`src/rtl/norm_shift_pipe_pkg.sv`:
```
// Shared widths and stage payload types for the normalizer pipeline.
// Payload structs are sized by the package defaults; top-level WIDTH/EXP_W must match them.
package norm_pkg;

  localparam int NORM_WIDTH = 16;
  localparam int NORM_EXP_W = 8;
  localparam int NORM_COUNT = $clog2(NORM_WIDTH);

  typedef struct packed {
    logic [NORM_WIDTH-1:0] data;
    logic [NORM_COUNT-1:0] shift;
    logic [NORM_EXP_W-1:0] exp_n;
    logic                  zero;
    logic                  uflow;
    logic                  err;
  } s1_payload_t;

  typedef struct packed {
    logic [NORM_WIDTH-1:0] data;
    logic [NORM_EXP_W-1:0] exp;
    logic                  zero;
    logic                  uflow;
    logic                  err;
  } s2_payload_t;

  function automatic int max_int(input int a, input int b);
    return (a > b) ? a : b;
  endfunction

endpackage

```
`src/rtl/norm_shift_pipe_if.sv`:
```
// Valid/ready bus of the normalizer: upstream LZC results in, normalized mantissa out.
// slave = the normalizer, master = the surrounding logic driving/consuming it.
interface norm_shift_pipe_if
  import norm_pkg::*;
#(
  parameter int WIDTH = NORM_WIDTH,
  parameter int EXP_W = NORM_EXP_W
);
  localparam int COUNT = $clog2(WIDTH);

  logic             in_valid;
  logic             in_ready;
  logic [WIDTH-1:0] in_data;
  logic [COUNT:0]   in_zcnt;
  logic             in_nz;
  logic [EXP_W-1:0] in_exp;

  logic             out_valid;
  logic             out_ready;
  logic [WIDTH-1:0] out_data;
  logic [EXP_W-1:0] out_exp;
  logic             out_zero;
  logic             out_uflow;
  logic             out_err;

  modport slave (
    input  in_valid, in_data, in_zcnt, in_nz, in_exp, out_ready,
    output in_ready, out_valid, out_data, out_exp, out_zero, out_uflow, out_err
  );

  modport master (
    output in_valid, in_data, in_zcnt, in_nz, in_exp, out_ready,
    input  in_ready, out_valid, out_data, out_exp, out_zero, out_uflow, out_err
  );

endinterface

```
`src/rtl/norm_barrel_shl.sv`:
```
// Logarithmic left shifter with zero fill: one 2:1 mux level per shift-amount bit.
module norm_barrel_shl #(
  parameter  int WIDTH = 16,
  localparam int COUNT = $clog2(WIDTH)
) (
  input  logic [WIDTH-1:0] data_i,
  input  logic [COUNT-1:0] shift_i,
  output logic [WIDTH-1:0] data_o
);

  logic [WIDTH-1:0] lvl [COUNT+1];

  assign lvl[0] = data_i;

  for (genvar i = 0; i < COUNT; i++) begin : g_lvl
    assign lvl[i+1] = shift_i[i] ? (lvl[i] << (1 << i)) : lvl[i];
  end

  assign data_o = lvl[COUNT];

endmodule

```
`src/rtl/norm_shift_pipe.sv`:
```
// Two-stage normalizer: S1 decides shift/exponent/underflow, S2 applies the barrel shift.
// Optional consistency checker on the incoming LZC result: define NORM_SHIFT_CHECK_EN.
module norm_shift_pipe
  import norm_pkg::*;
#(
  parameter int WIDTH = NORM_WIDTH,
  parameter int EXP_W = NORM_EXP_W
) (
  input  logic                  clk,
  input  logic                  rst_n,
  norm_shift_pipe_if.slave      bus
);

  localparam int COUNT = $clog2(WIDTH);
  localparam int CMP_W = max_int(EXP_W, COUNT + 1);

  logic        s1_valid_q, s1_valid_d;
  logic        s2_valid_q, s2_valid_d;
  logic        rdy_en_q;
  s1_payload_t s1_q, s1_d;
  s2_payload_t s2_q, s2_d;

  logic             s1_load;
  logic             s2_load;
  logic             in_xfer;
  logic             chk_err;
  logic [CMP_W-1:0] zcnt_ext;
  logic [CMP_W-1:0] exp_ext;
  logic [WIDTH-1:0] shl_data;

  assign s2_load      = !s2_valid_q || bus.out_ready;
  assign s1_load      = !s1_valid_q || s2_load;
  // rdy_en_q keeps in_ready low until the first edge after reset release
  assign bus.in_ready = rdy_en_q && s1_load;
  assign in_xfer      = bus.in_valid && bus.in_ready;

  assign zcnt_ext = CMP_W'(bus.in_zcnt);
  assign exp_ext  = CMP_W'(bus.in_exp);

`ifdef NORM_SHIFT_CHECK_EN
  logic [COUNT:0] lzc;

  always_comb begin
    lzc = (COUNT+1)'(WIDTH);
    for (int i = 0; i < WIDTH; i++) begin
      if (bus.in_data[i]) lzc = (COUNT+1)'(WIDTH - 1 - i);
    end
  end

  assign chk_err = (lzc != bus.in_zcnt) || ((bus.in_data != '0) != bus.in_nz);
`else
  assign chk_err = 1'b0;
`endif

  always_comb begin
    s1_d      = '0;
    s1_d.data = bus.in_data;
    s1_d.err  = chk_err;
    if (!bus.in_nz) begin
      s1_d.zero = 1'b1;
    end else if (zcnt_ext <= exp_ext) begin
      s1_d.shift = bus.in_zcnt[COUNT-1:0];
      s1_d.exp_n = EXP_W'(exp_ext - zcnt_ext);
    end else begin
      // exponent is below WIDTH here, so it fits the shift field
      s1_d.shift = exp_ext[COUNT-1:0];
      s1_d.uflow = 1'b1;
    end
  end

  norm_barrel_shl #(.WIDTH(WIDTH)) u_shl (
    .data_i  (s1_q.data),
    .shift_i (s1_q.shift),
    .data_o  (shl_data)
  );

  always_comb begin
    s2_d       = '0;
    s2_d.data  = shl_data;
    s2_d.exp   = s1_q.exp_n;
    s2_d.zero  = s1_q.zero;
    s2_d.uflow = s1_q.uflow;
    s2_d.err   = s1_q.err;
  end

  always_comb begin
    s1_valid_d = s1_valid_q;
    s2_valid_d = s2_valid_q;
    if (s1_load) s1_valid_d = in_xfer;
    if (s2_load) s2_valid_d = s1_valid_q;
  end

  always_ff @(posedge clk or negedge rst_n) begin
    if (!rst_n) begin
      s1_valid_q <= 1'b0;
      s2_valid_q <= 1'b0;
      rdy_en_q   <= 1'b0;
    end else begin
      s1_valid_q <= s1_valid_d;
      s2_valid_q <= s2_valid_d;
      rdy_en_q   <= 1'b1;
    end
  end

  always_ff @(posedge clk or negedge rst_n) begin
    if (!rst_n) begin
      s1_q <= '0;
      s2_q <= '0;
    end else begin
      if (in_xfer) s1_q <= s1_d;
      if (s2_load && s1_valid_q) s2_q <= s2_d;
    end
  end

  assign bus.out_valid = s2_valid_q;
  assign bus.out_data  = s2_q.data;
  assign bus.out_exp   = s2_q.exp;
  assign bus.out_zero  = s2_q.zero;
  assign bus.out_uflow = s2_q.uflow;
  assign bus.out_err   = s2_q.err;

endmodule

```
`src/flat_wrapper.sv`:
```
// flat-port wrapper written by rule: the top's interface ports become plain ports
module norm_shift_pipe_flat import norm_pkg::*;
#(
  parameter int WIDTH = NORM_WIDTH,
  parameter int EXP_W = NORM_EXP_W
)
  (clk, rst_n, bus_in_valid, bus_in_data, bus_in_zcnt, bus_in_nz, bus_in_exp, bus_out_ready, bus_in_ready, bus_out_valid, bus_out_data, bus_out_exp, bus_out_zero, bus_out_uflow, bus_out_err);
  norm_shift_pipe_if #(.WIDTH(WIDTH), .EXP_W(EXP_W)) bus_i ();
  input  logic clk;
  input  logic rst_n;
  input wire logic [$bits(bus_i.in_valid)-1:0] bus_in_valid;
  input wire logic [$bits(bus_i.in_data)-1:0] bus_in_data;
  input wire logic [$bits(bus_i.in_zcnt)-1:0] bus_in_zcnt;
  input wire logic [$bits(bus_i.in_nz)-1:0] bus_in_nz;
  input wire logic [$bits(bus_i.in_exp)-1:0] bus_in_exp;
  input wire logic [$bits(bus_i.out_ready)-1:0] bus_out_ready;
  output wire logic [$bits(bus_i.in_ready)-1:0] bus_in_ready;
  output wire logic [$bits(bus_i.out_valid)-1:0] bus_out_valid;
  output wire logic [$bits(bus_i.out_data)-1:0] bus_out_data;
  output wire logic [$bits(bus_i.out_exp)-1:0] bus_out_exp;
  output wire logic [$bits(bus_i.out_zero)-1:0] bus_out_zero;
  output wire logic [$bits(bus_i.out_uflow)-1:0] bus_out_uflow;
  output wire logic [$bits(bus_i.out_err)-1:0] bus_out_err;
  assign bus_i.in_valid = bus_in_valid;
  assign bus_i.in_data = bus_in_data;
  assign bus_i.in_zcnt = bus_in_zcnt;
  assign bus_i.in_nz = bus_in_nz;
  assign bus_i.in_exp = bus_in_exp;
  assign bus_i.out_ready = bus_out_ready;
  assign bus_in_ready = bus_i.in_ready;
  assign bus_out_valid = bus_i.out_valid;
  assign bus_out_data = bus_i.out_data;
  assign bus_out_exp = bus_i.out_exp;
  assign bus_out_zero = bus_i.out_zero;
  assign bus_out_uflow = bus_i.out_uflow;
  assign bus_out_err = bus_i.out_err;
  norm_shift_pipe #(.WIDTH(WIDTH), .EXP_W(EXP_W)) u_core (.clk(clk), .rst_n(rst_n), .bus(bus_i));
endmodule
```
`config.mk`:
```
export PLATFORM = asap7
export DESIGN_NAME = norm_shift_pipe_flat
export DESIGN_NICKNAME = d
export VERILOG_FILES = /design/src/rtl/norm_shift_pipe_pkg.sv /design/src/rtl/norm_shift_pipe_if.sv /design/src/rtl/norm_barrel_shl.sv /design/src/rtl/norm_shift_pipe.sv /design/src/flat_wrapper.sv
export SDC_FILE = /design/constraint.sdc
export NUM_CORES = 1
export LEC_CHECK = 0
export ABC_AREA = 1
export BUFFER_PORTS_ARGS = -buffer_cell BUFx4_ASAP7_75t_R
export CAP_MARGIN = 20
export CORE_MARGIN = 2
export CORE_UTILIZATION = 45
export CORNER = WC
export CTS_BUF_LIST = BUFx16f_ASAP7_75t_R
export DETAILED_ROUTE_END_ITERATION = 7
export PLACE_DENSITY = 0.64
export SYNTH_ARGS = -nofsm -noshare
export SYNTH_HDL_FRONTEND = slang
export SYNTH_SLANG_ARGS = --single-unit
```
`constraint.sdc`:
```
# times in ps, capacitances in fF
create_clock -name clk -period 470 [get_ports clk]
set_input_delay 47 -clock clk [delete_from_list [all_inputs] [get_ports clk]]
set_output_delay 47 -clock clk [all_outputs]
set_load 0.5 [all_outputs]
```
=== After elaboration in Yosys (flattened, before gate mapping) ===
Cells that the tools add are included.

* RAM bits: 0
* Output and inout port bits: 29
* Input bits: 34
* Bits in registers: 59
* Latch bits: 0
* Memory bits (read-only): 0
* Memories kept: 0
* Word-level logic and storage cells: 31

* Muxes and demuxes: 10
* Bitwise logic cells: 0
* Equal/unequal tests: 0
* $lt $le $gt $ge: 1
* Multipliers: 0
* Div/mod/pow operators: 0
* Shifts and indexed selects: 0
* $add $sub $neg: 1
* Reduce and logical (&&, ||, !) cells: 7

{| class="wikitable"
|+ Operator list
! cell !! number
|-
| $mux 16 || 4
|-
| $mux 12 || 1
|-
| $le 5x8->1 || 1
|-
| $mux 8 || 1
|-
| $sub 8x5->8 || 1
|-
| $mux 4 || 1
|-
| $logic_and 1x1->1 || 3
|-
| $mux 1 || 3
|-
| $logic_not 1->1 || 2
|-
| $logic_or 1x1->1 || 2
|}

=== Depth between registers and ports, before layout ===
Gate-level depths: netlist of run 1.

* Word-level depth: 5
* Depth in mapped cells: 9
* Gate-level depth less buffers: 9

=== Modules after synthesis ===
Synthesis of run 1 repeated with hierarchy kept, for this count alone.

* Cells, all modules: 461
* Area, all modules: 59.414 um2

{| class="wikitable"
|+ Modules (own cells, without submodules)
! module !! area an instance (um2) !! cells an instance !! instances !! sequential area each (um2)
|-
| norm_shift_pipe || 43.886 || 312 || 1 || 22.366
|-
| norm_barrel_shl || 15.528 || 149 || 1 || 0.000
|}

=== Least setup slack after synthesis of run 1 ===
Ideal clock, no wire load.

* Path kind: register to register
* Start: reg u_core.s2_valid_q (netlist: u_core.bus.out_valid)
* End: reg u_core.s1_q[14] (netlist bit)
* Clock period less this slack: 392.8 ps
* Required time: 434.5 ps
* Setup slack: 77.2 ps
* Data arrival time: 357.3 ps
* Cell stages (with the launch flop): 7
* Setup time: 35.5 ps
* Path buffers: 0
* Cells stage by stage: DFFASRHQNx1 > NOR2x1 > AOI21x1 > AND3x1 > OAI21x1 > OR2x2 > NAND2x2

* Longest elaborated chain between the ends: 5

{| class="wikitable"
|+ RTL lines
! item !! RTL line !! RTL
|-
| start: declaration || norm_shift_pipe.sv:18 || <nowiki>logic s2_valid_q, s2_valid_d;</nowiki>
|-
| start signal: assignment || norm_shift_pipe.sv:100 || <nowiki>s2_valid_q <= s2_valid_d;</nowiki>
|-
| $logic_not 1->1 || norm_shift_pipe.sv:31 || <nowiki>assign s2_load = !s2_valid_q || bus.out_ready;</nowiki>
|-
| $logic_or 1x1->1 || norm_shift_pipe.sv:31 ||
|-
| $logic_or 1x1->1 || norm_shift_pipe.sv:32 || <nowiki>assign s1_load = !s1_valid_q || s2_load;</nowiki>
|-
| $logic_and 1x1->1 || norm_shift_pipe.sv:34 || <nowiki>assign bus.in_ready = rdy_en_q && s1_load;</nowiki>
|-
| $logic_and 1x1->1 || norm_shift_pipe.sv:35 || <nowiki>assign in_xfer = bus.in_valid && bus.in_ready;</nowiki>
|-
| end signal: assignment || norm_shift_pipe.sv:107 || <nowiki>s1_q <= '0;</nowiki>
|-
| end signal: assignment || norm_shift_pipe.sv:110 || <nowiki>if (in_xfer) s1_q <= s1_d;</nowiki>
|-
| end: declaration || norm_shift_pipe.sv:20 || <nowiki>s1_payload_t s1_q, s1_d;</nowiki>
|}

Every way passes these cells.
A chain may end at the register's enable or synchronous reset.

=== Final worst setup path of run 1 ===
Ends and elaborated chain as after synthesis.

==> results.yml, run 1 <==
floorplanning:
  io-pin-count: 63
  start_util: 0.467
  dieArea_um2: 221
  core_um2: 114
  die-width_um: 14.9
  die_h_um: 14.9
  rows: 39
grt:
  gr-total-overflow: 0
  grt_max_degree: 60
  grtUsageTotal: 0.0594
  grt_pass1_vias: 3416
  grt_pass1_wl_um: 1730
critical_path:
  crit_arrival_ps: 446
  critPathBufInv: 1
  worstRegToRegCells: 7
  rr_startpoint: "u_core.bus.out_valid$_DFFE_PN0P_"
  worst_path_most_repeated_cell: "AOI21x1"
  crit_chain: "NOR2x1 -> AOI21x1 -> AND3x1 -> INVx1 -> NOR3x1 -> AOI21x1 -> NAND2x2"
  cpPeakStageDelay_ps: 99
  rrSetupSlack_ps: 54
  end_kind: "flop"
  cp_max_fo: 6
  crit_family: "simple AND/OR/NAND/NOR gates"
  rr_endpoint: "u_core.s1_q[14]$_DFFE_PN0P_"
  critPathRequiredTime_ps: 500
  worst_setup_path_start_kind: "flop"
  slowest_stage: "DFFASRHQNx1"
  critPathKind: "reg -> reg"
logic_synthesis:
  synth_cells: 404
  async_flop_share: 1.00
  netlist_area_um2: 53.1
  synth.avg_cell_area_um2: 0.131
  ys_seq_area_frac: 0.421
  ys_top_cells_by_count: "INVx1 (60), DFFASRHQNx1 (59), AO21x1 (47), NOR2x1 (47), NAND2x1 (42)"
  synth.largest_area_cell: "DFFASRHQNx1"
  yosys.area.top_type_share: 0.421
  synthDistinctLibCells: 32
  yosys.cell_count.top_type: "INVx1"
  yosys_warnings: 1
  synth_ff_type: "DFFASRHQNx1"
  synth.ff_latch_count: 59
  yosys-top-cells-area: "DFFASRHQNx1 (42%), AO21x1 (7.7%), NOR2x1 (7.7%), NAND2x1 (6.9%), OAI21x1 (5.3%)"
clock_tree:
  post-cts-setup-buffers: 0
  path_clk_slew_ps: 14
  cts_made_buffers: 9
  cts_tree: "done"
  htreeDepth: 3
  cts_buffer_depth: 2
  clk_latency_ps: 64
  post_cts_resized: 0
  cts.sinks: 59
  hold_buffers: 0
  cts_root_buffer: "BUFx16f"
sta:
  slew_violations: 0
  finClkSkew_ps: 3.88
  fin_tns_setup_ps: 0
  slew-limit-headroom: 0.346
  hold_slack_ps: 5.05
  setup_viol: 0
  hold_viol_final: 0
  max_freq_mhz: 2410
  rsz0062_at_grt: "no"
  worst_pin_slew_ps: 209
  fin_crit_sh: 0.884
  fin_crit_ps: 416
routing:
  via_count: 3620
  dr.pass1.iters: 3
  vias_per_cell: 5.96
  drt_iter0_markers: 69
  ant_nets: 0
  drt_wl_total_um: 1050
  wire_per_inst_um: 1.72
  remaining_drc_errors: 0
min_path:
  min_from: "bus_out_ready"
  whs_path_depth: 2
  min_path_type: "in -> reg"
  min_to: "u_core.bus.out_valid$_DFFE_PN0P_"
power_and_ir_drop:
  totalPowerFinal_mw: 0.481
  ir_drop_mv: 6.36
  p_leak_nw: 653
  p_per_area_nw_per_um2: 7210
placement:
  dp_hpwl_um: 833
  portBuffers: 61
  place.gp.congestion: 0.559
  dp_cells: 591
layout:
  final_cells: 607
  drive_gt1_frac: 0.248
  area_growth_pct: 25.6
  nNetsFinal: 559
  n_antenna_cell: 0
  fin_util: 0.587
run_status:
  status: "finished, final reports clean"
run:
  maxCapViolCount: 0
-- cell type report --
cell class,count,area [um2]
fill,652,47.0
multi-input combinational,258,26.1
sequential,59,22.4
timing repair buffer,71,7.06
clock buffer,9,2.89
inverter,64,2.87
tie,61,2.67
tap,78,2.27
clock inverter,7,0.539
-- worst reg2reg max path, stage delays in order (launching register included) --
cell	delay, ps
DFFASRHQNx1	99
NOR2x1	41
AOI21x1	48
AND3x1	64
INVx1	27
NOR3x1	51
AOI21x1	34
NAND2x2	19
-- where the power goes --
| group | switching, mW | internal, mW | leakage, nW | total, mW |
|---|---|---|---|---|
| registers | 0.0146 | 0.132 | 131 | 0.147 |
| logic | 0.0829 | 0.0856 | 450 | 0.169 |
| clock network | 0.0575 | 0.107 | 71.8 | 0.165 |
| total | 0.155 | 0.325 | 653 | 0.481 |
-- worst max-delay path by stage --
stage                                              to  cells after the start                             start  slack, ps
final                     u_core.s1_q[14]$_DFFE_PN0P_                      7  u_core.bus.out_valid$_DFFE_PN0P_         54
after global routing      u_core.s1_q[14]$_DFFE_PN0P_                      7  u_core.bus.out_valid$_DFFE_PN0P_         34
after CTS                                bus_in_ready                      4  u_core.bus.out_valid$_DFFE_PN0P_         53
after detailed placement  u_core.s1_q[14]$_DFFE_PN0P_                      7  u_core.bus.out_valid$_DFFE_PN0P_         58
after global placement    u_core.s1_q[14]$_DFFE_PN0P_                      7  u_core.bus.out_valid$_DFFE_PN0P_         63
after floorplan           u_core.s1_q[14]$_DFFE_PN0P_                      6  u_core.bus.out_valid$_DFFE_PN0P_         77
-- flip-flops by register name (all words and copies together) (netlist names) --
signal                cells
u_core.bus.out_valid      1
u_core.rdy_en_q           1
u_core.bus.out_uflow      1
u_core.s1_q              30
u_core.bus.out_zero       1
u_core.s1_valid_q         1
u_core.bus.out_data      16
u_core.bus.out_exp        8
-- metrics by stage --
step,instance area (um2),setup slack (ps)
2_1_floorplan,55.7,77.2
3_3_place_gp,63.3,62.8
3_5_place_dp,63.3,58.2
4_1_cts,66.7,53.0
5_1_grt,66.7,34.4
6_report,66.7,54.3
-- cell usage in the layout, fill, tap and decap left out --
master and n:
XNOR2x2 4, OAI22x1 9, TIELOx1 1, AO32x1 4, BUFx4 61, INVx4 2, BUFx6f 1, BUFx2 7
NAND2x2 1, AOI21x1 19, XOR2x2 4, OA21x2 6, NOR2x2 1, INVx2 5, FAx1 1, INVx5 1
AO21x1 47, AOI211x1 1, TIEHIx1 60, BUFx16f 9, OR2x2 5, NOR3x1 1, AND2x4 1, DFFASRHQNx1 59
AO22x1 3, NOR2x1 47, AND3x1 15, NAND3x1 3, BUFx3 2, AOI22x1 2, AND2x2 18, INVx1 60
INVx3 3, OAI21x1 24, NAND2x1 42
-- per-layer routing --
layer | part of all wire | vias up | global-route usage | wire length [um]
M7 | 0 | - | 0 | 0
M6 | 0 | 0 | 0 | 0
M5 | 0.043 | 0 | 0.0250 | 45
M4 | 0.084 | 36 | 0.0253 | 88
M3 | 0.43 | 162 | 0.102 | 451
M2 | 0.44 | 1960 | 0.142 | 462
M1 | - | 1462 | - | -
-- kinds of logic after synthesis --
| kind of cell | count (synthesis) | synth area share |
|---|---|---|
| adders and majority gates | 1 | 0.00384 |
| buffers and inverters | 85 | 0.0867 |
| AOI/OAI and AO/OA | 115 | 0.233 |
| xor gates and xnor gates | 8 | 0.0242 |
| DFF | 59 | 0.421 |
| and+or+nand+nor | 134 | 0.229 |
| other | 2 | 0.00165 |
Power figures use the tool's default switching activity.
==> run 2: changes to the inputs <==
CORE_UTILIZATION = 50   (was 45)
PLACE_DENSITY = 0.7   (was 0.64)
==> run 2 against run 1 <==
  * Register-to-register slack worse by 23 ps
  * Critical endpoint is now u_core.s1_q[10]$_DFFE_PN0P_
  * Final cell count shrank 0.66%
  * Largest power group unchanged
  * Clock power about the same
  * Combinational power is essentially flat
  * Highest routed layer unchanged
==> results.yml, run 2 (synthesis gave the netlist of run 1 again) <==
clock_tree:
  post_cts_resized: 0
  path_clk_slew_ps: 14
  cts_buffer_depth: 2
  cts_tree: "done"
  htreeDepth: 3
  hold_buffers: 0
  post-cts-setup-buffers: 0
  cts_made_buffers: 9
  cts_root_buffer: "BUFx16f"
  cts.sinks: 59
  clk_latency_ps: 65
floorplanning:
  die_h_um: 14.3
  io-pin-count: 63
  dieArea_um2: 205
  start_util: 0.521
  rows: 37
  core_um2: 102
  die-width_um: 14.3
critical_path:
  worst_setup_path_start_kind: "flop"
  crit_chain: "NOR2x1 -> AOI21x1 -> AND2x2 -> INVx2 -> AO32x1"
  critPathKind: "reg -> reg"
  end_kind: "flop"
  slowest_stage: "AND2x2"
  critPathRequiredTime_ps: 523
  cpPeakStageDelay_ps: 111
  cp_max_fo: 24
  worstRegToRegCells: 5
  crit_arrival_ps: 491
power_and_ir_drop:
  p_per_area_nw_per_um2: 7210
  p_leak_nw: 651
  ir_drop_mv: 3.29
layout:
  area_growth_pct: 25.3
  final_cell_mix: "BUFx4 (61), INVx1 (60), TIEHIx1 (60)"
  largest_reg_flops: 30
  seq_area_um2: 22.4
  final_cells: 603
  fin_util: 0.653
  largest_register: "u_core.s1_q"
  multiInputGateArea_um2: 26.1
  nFillCells: 608
  nNetsFinal: 559
  final_common_cell: "BUFx4"
  drive_gt1_frac: 0.248
  n_antenna_cell: 0
sta:
  worst_pin_slew_ps: 205
  slew_violations: 0
  slew-limit-headroom: 0.358
  rsz0062_at_grt: "no"
  fin_tns_setup_ps: 0
  hold_slack_ps: 6.11
  setup_viol: 0
  fin_crit_ps: 439
  fin_crit_sh: 0.934
  hold_viol_final: 0
  setup_slack_ps: 31.2
  finClkSkew_ps: 4.76
  max_freq_mhz: 2280
placement:
  place.gp.congestion: 0.533
  dp_worst_setup_slack_ps: 33.1
  dp_cells: 587
  portBuffers: 61
  dp_hpwl_um: 808
grt:
  grt_pass1_vias: 3307
  grtUsageTotal: 0.0620
  gr-total-overflow: 0
  grt_pass1_wl_um: 1680
  grt_max_degree: 60
routing:
  wire_per_inst_um: 1.68
  drt_wl_total_um: 1010
  drt_iter0_markers: 72
  remaining_drc_errors: 0
  ant_nets: 0
  dr.pass1.iters: 2
  vias_per_cell: 6.03
  via_count: 3634
run:
  maxCapViolCount: 0
run_status:
  status: "finished, final reports clean"
min_path:
  min_path_type: "in -> reg"
  whs_path_depth: 2
## run 2: worst paths after layout
kind | slack (ps) | end | start
max in group asynchronous | 392 | u_core.rdy_en_q$_DFF_PN0_ | rst_n
hold reg to reg | 85 | u_core.bus.out_data[4]$_DFFE_PN0P_ | u_core.bus.out_data[4]$_DFFE_PN0P_
setup / recovery | 31 | u_core.s1_q[10]$_DFFE_PN0P_ | u_core.bus.out_valid$_DFFE_PN0P_
hold / removal | 6 | u_core.bus.out_valid$_DFFE_PN0P_ | bus_out_ready
min in group asynchronous | 29 | u_core.bus.out_data[2]$_DFFE_PN0P_ | rst_n
setup reg to reg | 31 | u_core.s1_q[10]$_DFFE_PN0P_ | u_core.bus.out_valid$_DFFE_PN0P_
## run 2: layout make-up
class | instances | area share
clock buffers | 9 | 0.0434
well taps | 74 | 0.0324
repair buffers | 71 | 0.105
multi-input cells | 258 | 0.392
tie cells | 61 | 0.0401
inverters | 64 | 0.0432
flip-flops and latches | 59 | 0.336
clock inverters | 7 | 0.00811
## run 2: metrics by stage
step / total power [mW] / instance area, um2
6_report: 0.480 / 66.5
5_1_grt: 0.499 / 66.5
4_1_cts: 0.484 / 66.5
3_5_place_dp: 0.319 / 63.1
3_3_place_gp: 0.317 / 63.1
2_1_floorplan: 0.267 / 55.7
## run 2: power by group
| group | switching, mW | total (mW) | internal (mW) |
|---|---|---|---|
| sequential | 0.0141 | 0.146 | 0.132 |
| clock | 0.0576 | 0.165 | 0.107 |
| combinational | 0.0824 | 0.168 | 0.0855 |
| total | 0.154 | 0.480 | 0.325 |
## run 2: critical path, delay by kind of cell (launching register included)
kind            cells  cell delay, ps
buf+inv             1              63
flops               1              99
simple gates        2             152
compound gates      2             110
## run 2: per-layer routing
layer | global-route usage | part of all wire | wire, um | up-vias
M7 | 0 | 0 | 0 | -
M6 | 0 | 0 | 0 | 0
M5 | 0.0209 | 0.033 | 33 | 0
M4 | 0.0295 | 0.10 | 105 | 34
M3 | 0.104 | 0.43 | 438 | 171
M2 | 0.152 | 0.43 | 434 | 1967
M1 | - | - | - | 1462
==> run 3: changes to the inputs <==
REMOVE_ABC_BUFFERS = 1   (was not set)
==> run 3 against run 2 <==
  * Combinational power hardly changed
  * Maximum frequency fell by 2.6%
  * Utilization is 0.20 points higher
  * Design area up 0.31%
  * Flip-flop and latch count stayed put
  * Worst setup slack lost 12 ps
  * Clock skew increased by 0.90 ps
  * Die area unchanged
  * Wire length is 0.59% higher
==> results.yml, run 3 (synthesis gave the netlist of run 1 again) <==
clock_tree:
  cts_tree: "done"
  hold_buffers: 0
  clk_latency_ps: 65
  cts_made_buffers: 9
  path_clk_slew_ps: 15
  post_cts_resized: 0
  cts_buffer_depth: 2
  cts_root_buffer: "BUFx16f"
  post-cts-setup-buffers: 0
  cts.sinks: 59
  htreeDepth: 3
critical_path:
  critPathBufInv: 1
  cp_max_fo: 23
  crit_arrival_ps: 481
  crit_chain: "NOR2x1 -> AOI21x1 -> AND2x2 -> BUFx3 -> OA21x2"
  worst_setup_path_start_kind: "flop"
  cpPeakStageDelay_ps: 112
  crit_family: "simple AND/OR/NAND/NOR gates"
  path_depth: 5
  critPathRequiredTime_ps: 500
  slowest_stage: "AND2x2"
  end_kind: "flop"
  critPathKind: "reg -> reg"
  worstRegToRegCells: 5
min_path:
  whs_path_depth: 2
  min_path_type: "in -> reg"
power_and_ir_drop:
  totalPowerFinal_mw: 0.485
  p_per_area_nw_per_um2: 7260
  p_leak_nw: 652
  ir_drop_mv: 3.40
sta:
  worst_pin_slew_ps: 205
  setup_slack_ps: 19.6
  hold_slack_ps: 5.08
  slew-limit-headroom: 0.359
  fin_crit_sh: 0.958
  setup_viol: 0
  fin_crit_ps: 450
  finClkSkew_ps: 5.67
  hold_viol_final: 0
  max_freq_mhz: 2220
  rsz0062_at_grt: "no"
  slew_violations: 0
grt:
  gr-total-overflow: 0
  grtUsageTotal: 0.0622
  grt_max_degree: 60
  grt_pass1_vias: 3368
  grt_pass1_wl_um: 1690
layout:
  largest_register: "u_core.s1_q"
  nNetsFinal: 557
  multiInputGateArea_um2: 26.1
  nFillCells: 592
  final_cell_mix: "BUFx4 (61), INVx1 (60), TIEHIx1 (60)"
  largest_reg_flops: 30
  fin_area_um2: 66.7
  drive_gt1_frac: 0.245
  seq_area_um2: 22.4
  final_common_cell: "BUFx4"
  n_antenna_cell: 0
  fin_util: 0.655
  area_growth_pct: 25.7
placement:
  place_area_um2: 63.0
  place.gp.congestion: 0.555
  portBuffers: 61
  dp_worst_setup_slack_ps: 22.7
  dp_hpwl_um: 810
floorplanning:
  core_um2: 102
  die_h_um: 14.3
  io-pin-count: 63
  rows: 37
  die-width_um: 14.3
  start_util: 0.521
  dieArea_um2: 205
routing:
  drt-m2-wl_um: 440
  drt_iter0_markers: 98
  vias_per_cell: 6.09
  m4_length_um: 116
  via_count: 3661
  ant_nets: 0
  remaining_drc_errors: 0
  drt_wl_total_um: 1020
  dr.pass1.iters: 2
  dr_wl_m3_um: 432
  wire_per_inst_um: 1.69
run:
  maxCapViolCount: 0
run_status:
  status: "finished, final reports clean"
-- run 3: changes by cell type in the layout (fill, tap and decap cells not counted) --
cell / change
BUFx2: -2
INVx2: -1
BUFx3: -1
INVx5: +2
CKINVDCx5p33: +1
INVx4: -2
BUFx6f: +1
-- run 3: stage by stage --
step | setup TNS (ps) | std cells
after detailed placement | 0 | 585
after global routing | 0 | 601
after floorplan | -445 | 442
after CTS | 0 | 601
after global placement | 0 | 585
final | 0 | 601
-- run 3: worst paths after layout --
kind | start | end | slack (ps)
max in group asynchronous | rst_n | u_core.s1_q[2]$_DFFE_PN0P_ | 392
worst min register to register | u_core.bus.out_data[4]$_DFFE_PN0P_ | u_core.bus.out_data[4]$_DFFE_PN0P_ | 84
min in group asynchronous | rst_n | u_core.bus.out_data[14]$_DFFE_PN0P_ | 31
worst max-delay path | u_core.bus.out_valid$_DFFE_PN0P_ | u_core.s1_q[2]$_DFFE_PN0P_ | 20
worst max register to register | u_core.bus.out_valid$_DFFE_PN0P_ | u_core.s1_q[2]$_DFFE_PN0P_ | 20
worst min-delay path | bus_out_ready | u_core.bus.out_valid$_DFFE_PN0P_ | 5
-- run 3: per-layer routing --
metal	up-vias	share of wire	track usage
M7	-	0	0
M6	0	0	0
M5	0	0.028	0.0192
M4	31	0.11	0.0312
M3	199	0.42	0.106
M2	1973	0.43	0.151
M1	1458	-	-
-- run 3: cell type report --
class                   count  share of cell area
well taps                  74              0.0323
clock buffers               9              0.0433
inverters                  64              0.0430
clock inverters             7              0.0125
tie cells                  61              0.0400
repair buffers             69               0.104
multi-input cells         258               0.390
flip-flops and latches     59               0.335
-- run 3: worst reg2reg max path, delay by kind of cell (launching register included) --
kind | cells | stage delay, ps
and+or+nand+nor | 2 | 154
DFF | 1 | 100
AOI/OAI and AO/OA | 2 | 91
buffers and inverters | 1 | 72
-- run 3: where the power goes --
part / leakage (nW) / internal [mW] / switching (mW) / total, mW
combinational: 447 / 0.0856 / 0.0828 / 0.169
clock: 73.7 / 0.109 / 0.0603 / 0.169
sequential: 131 / 0.132 / 0.0145 / 0.147
total: 652 / 0.326 / 0.158 / 0.485
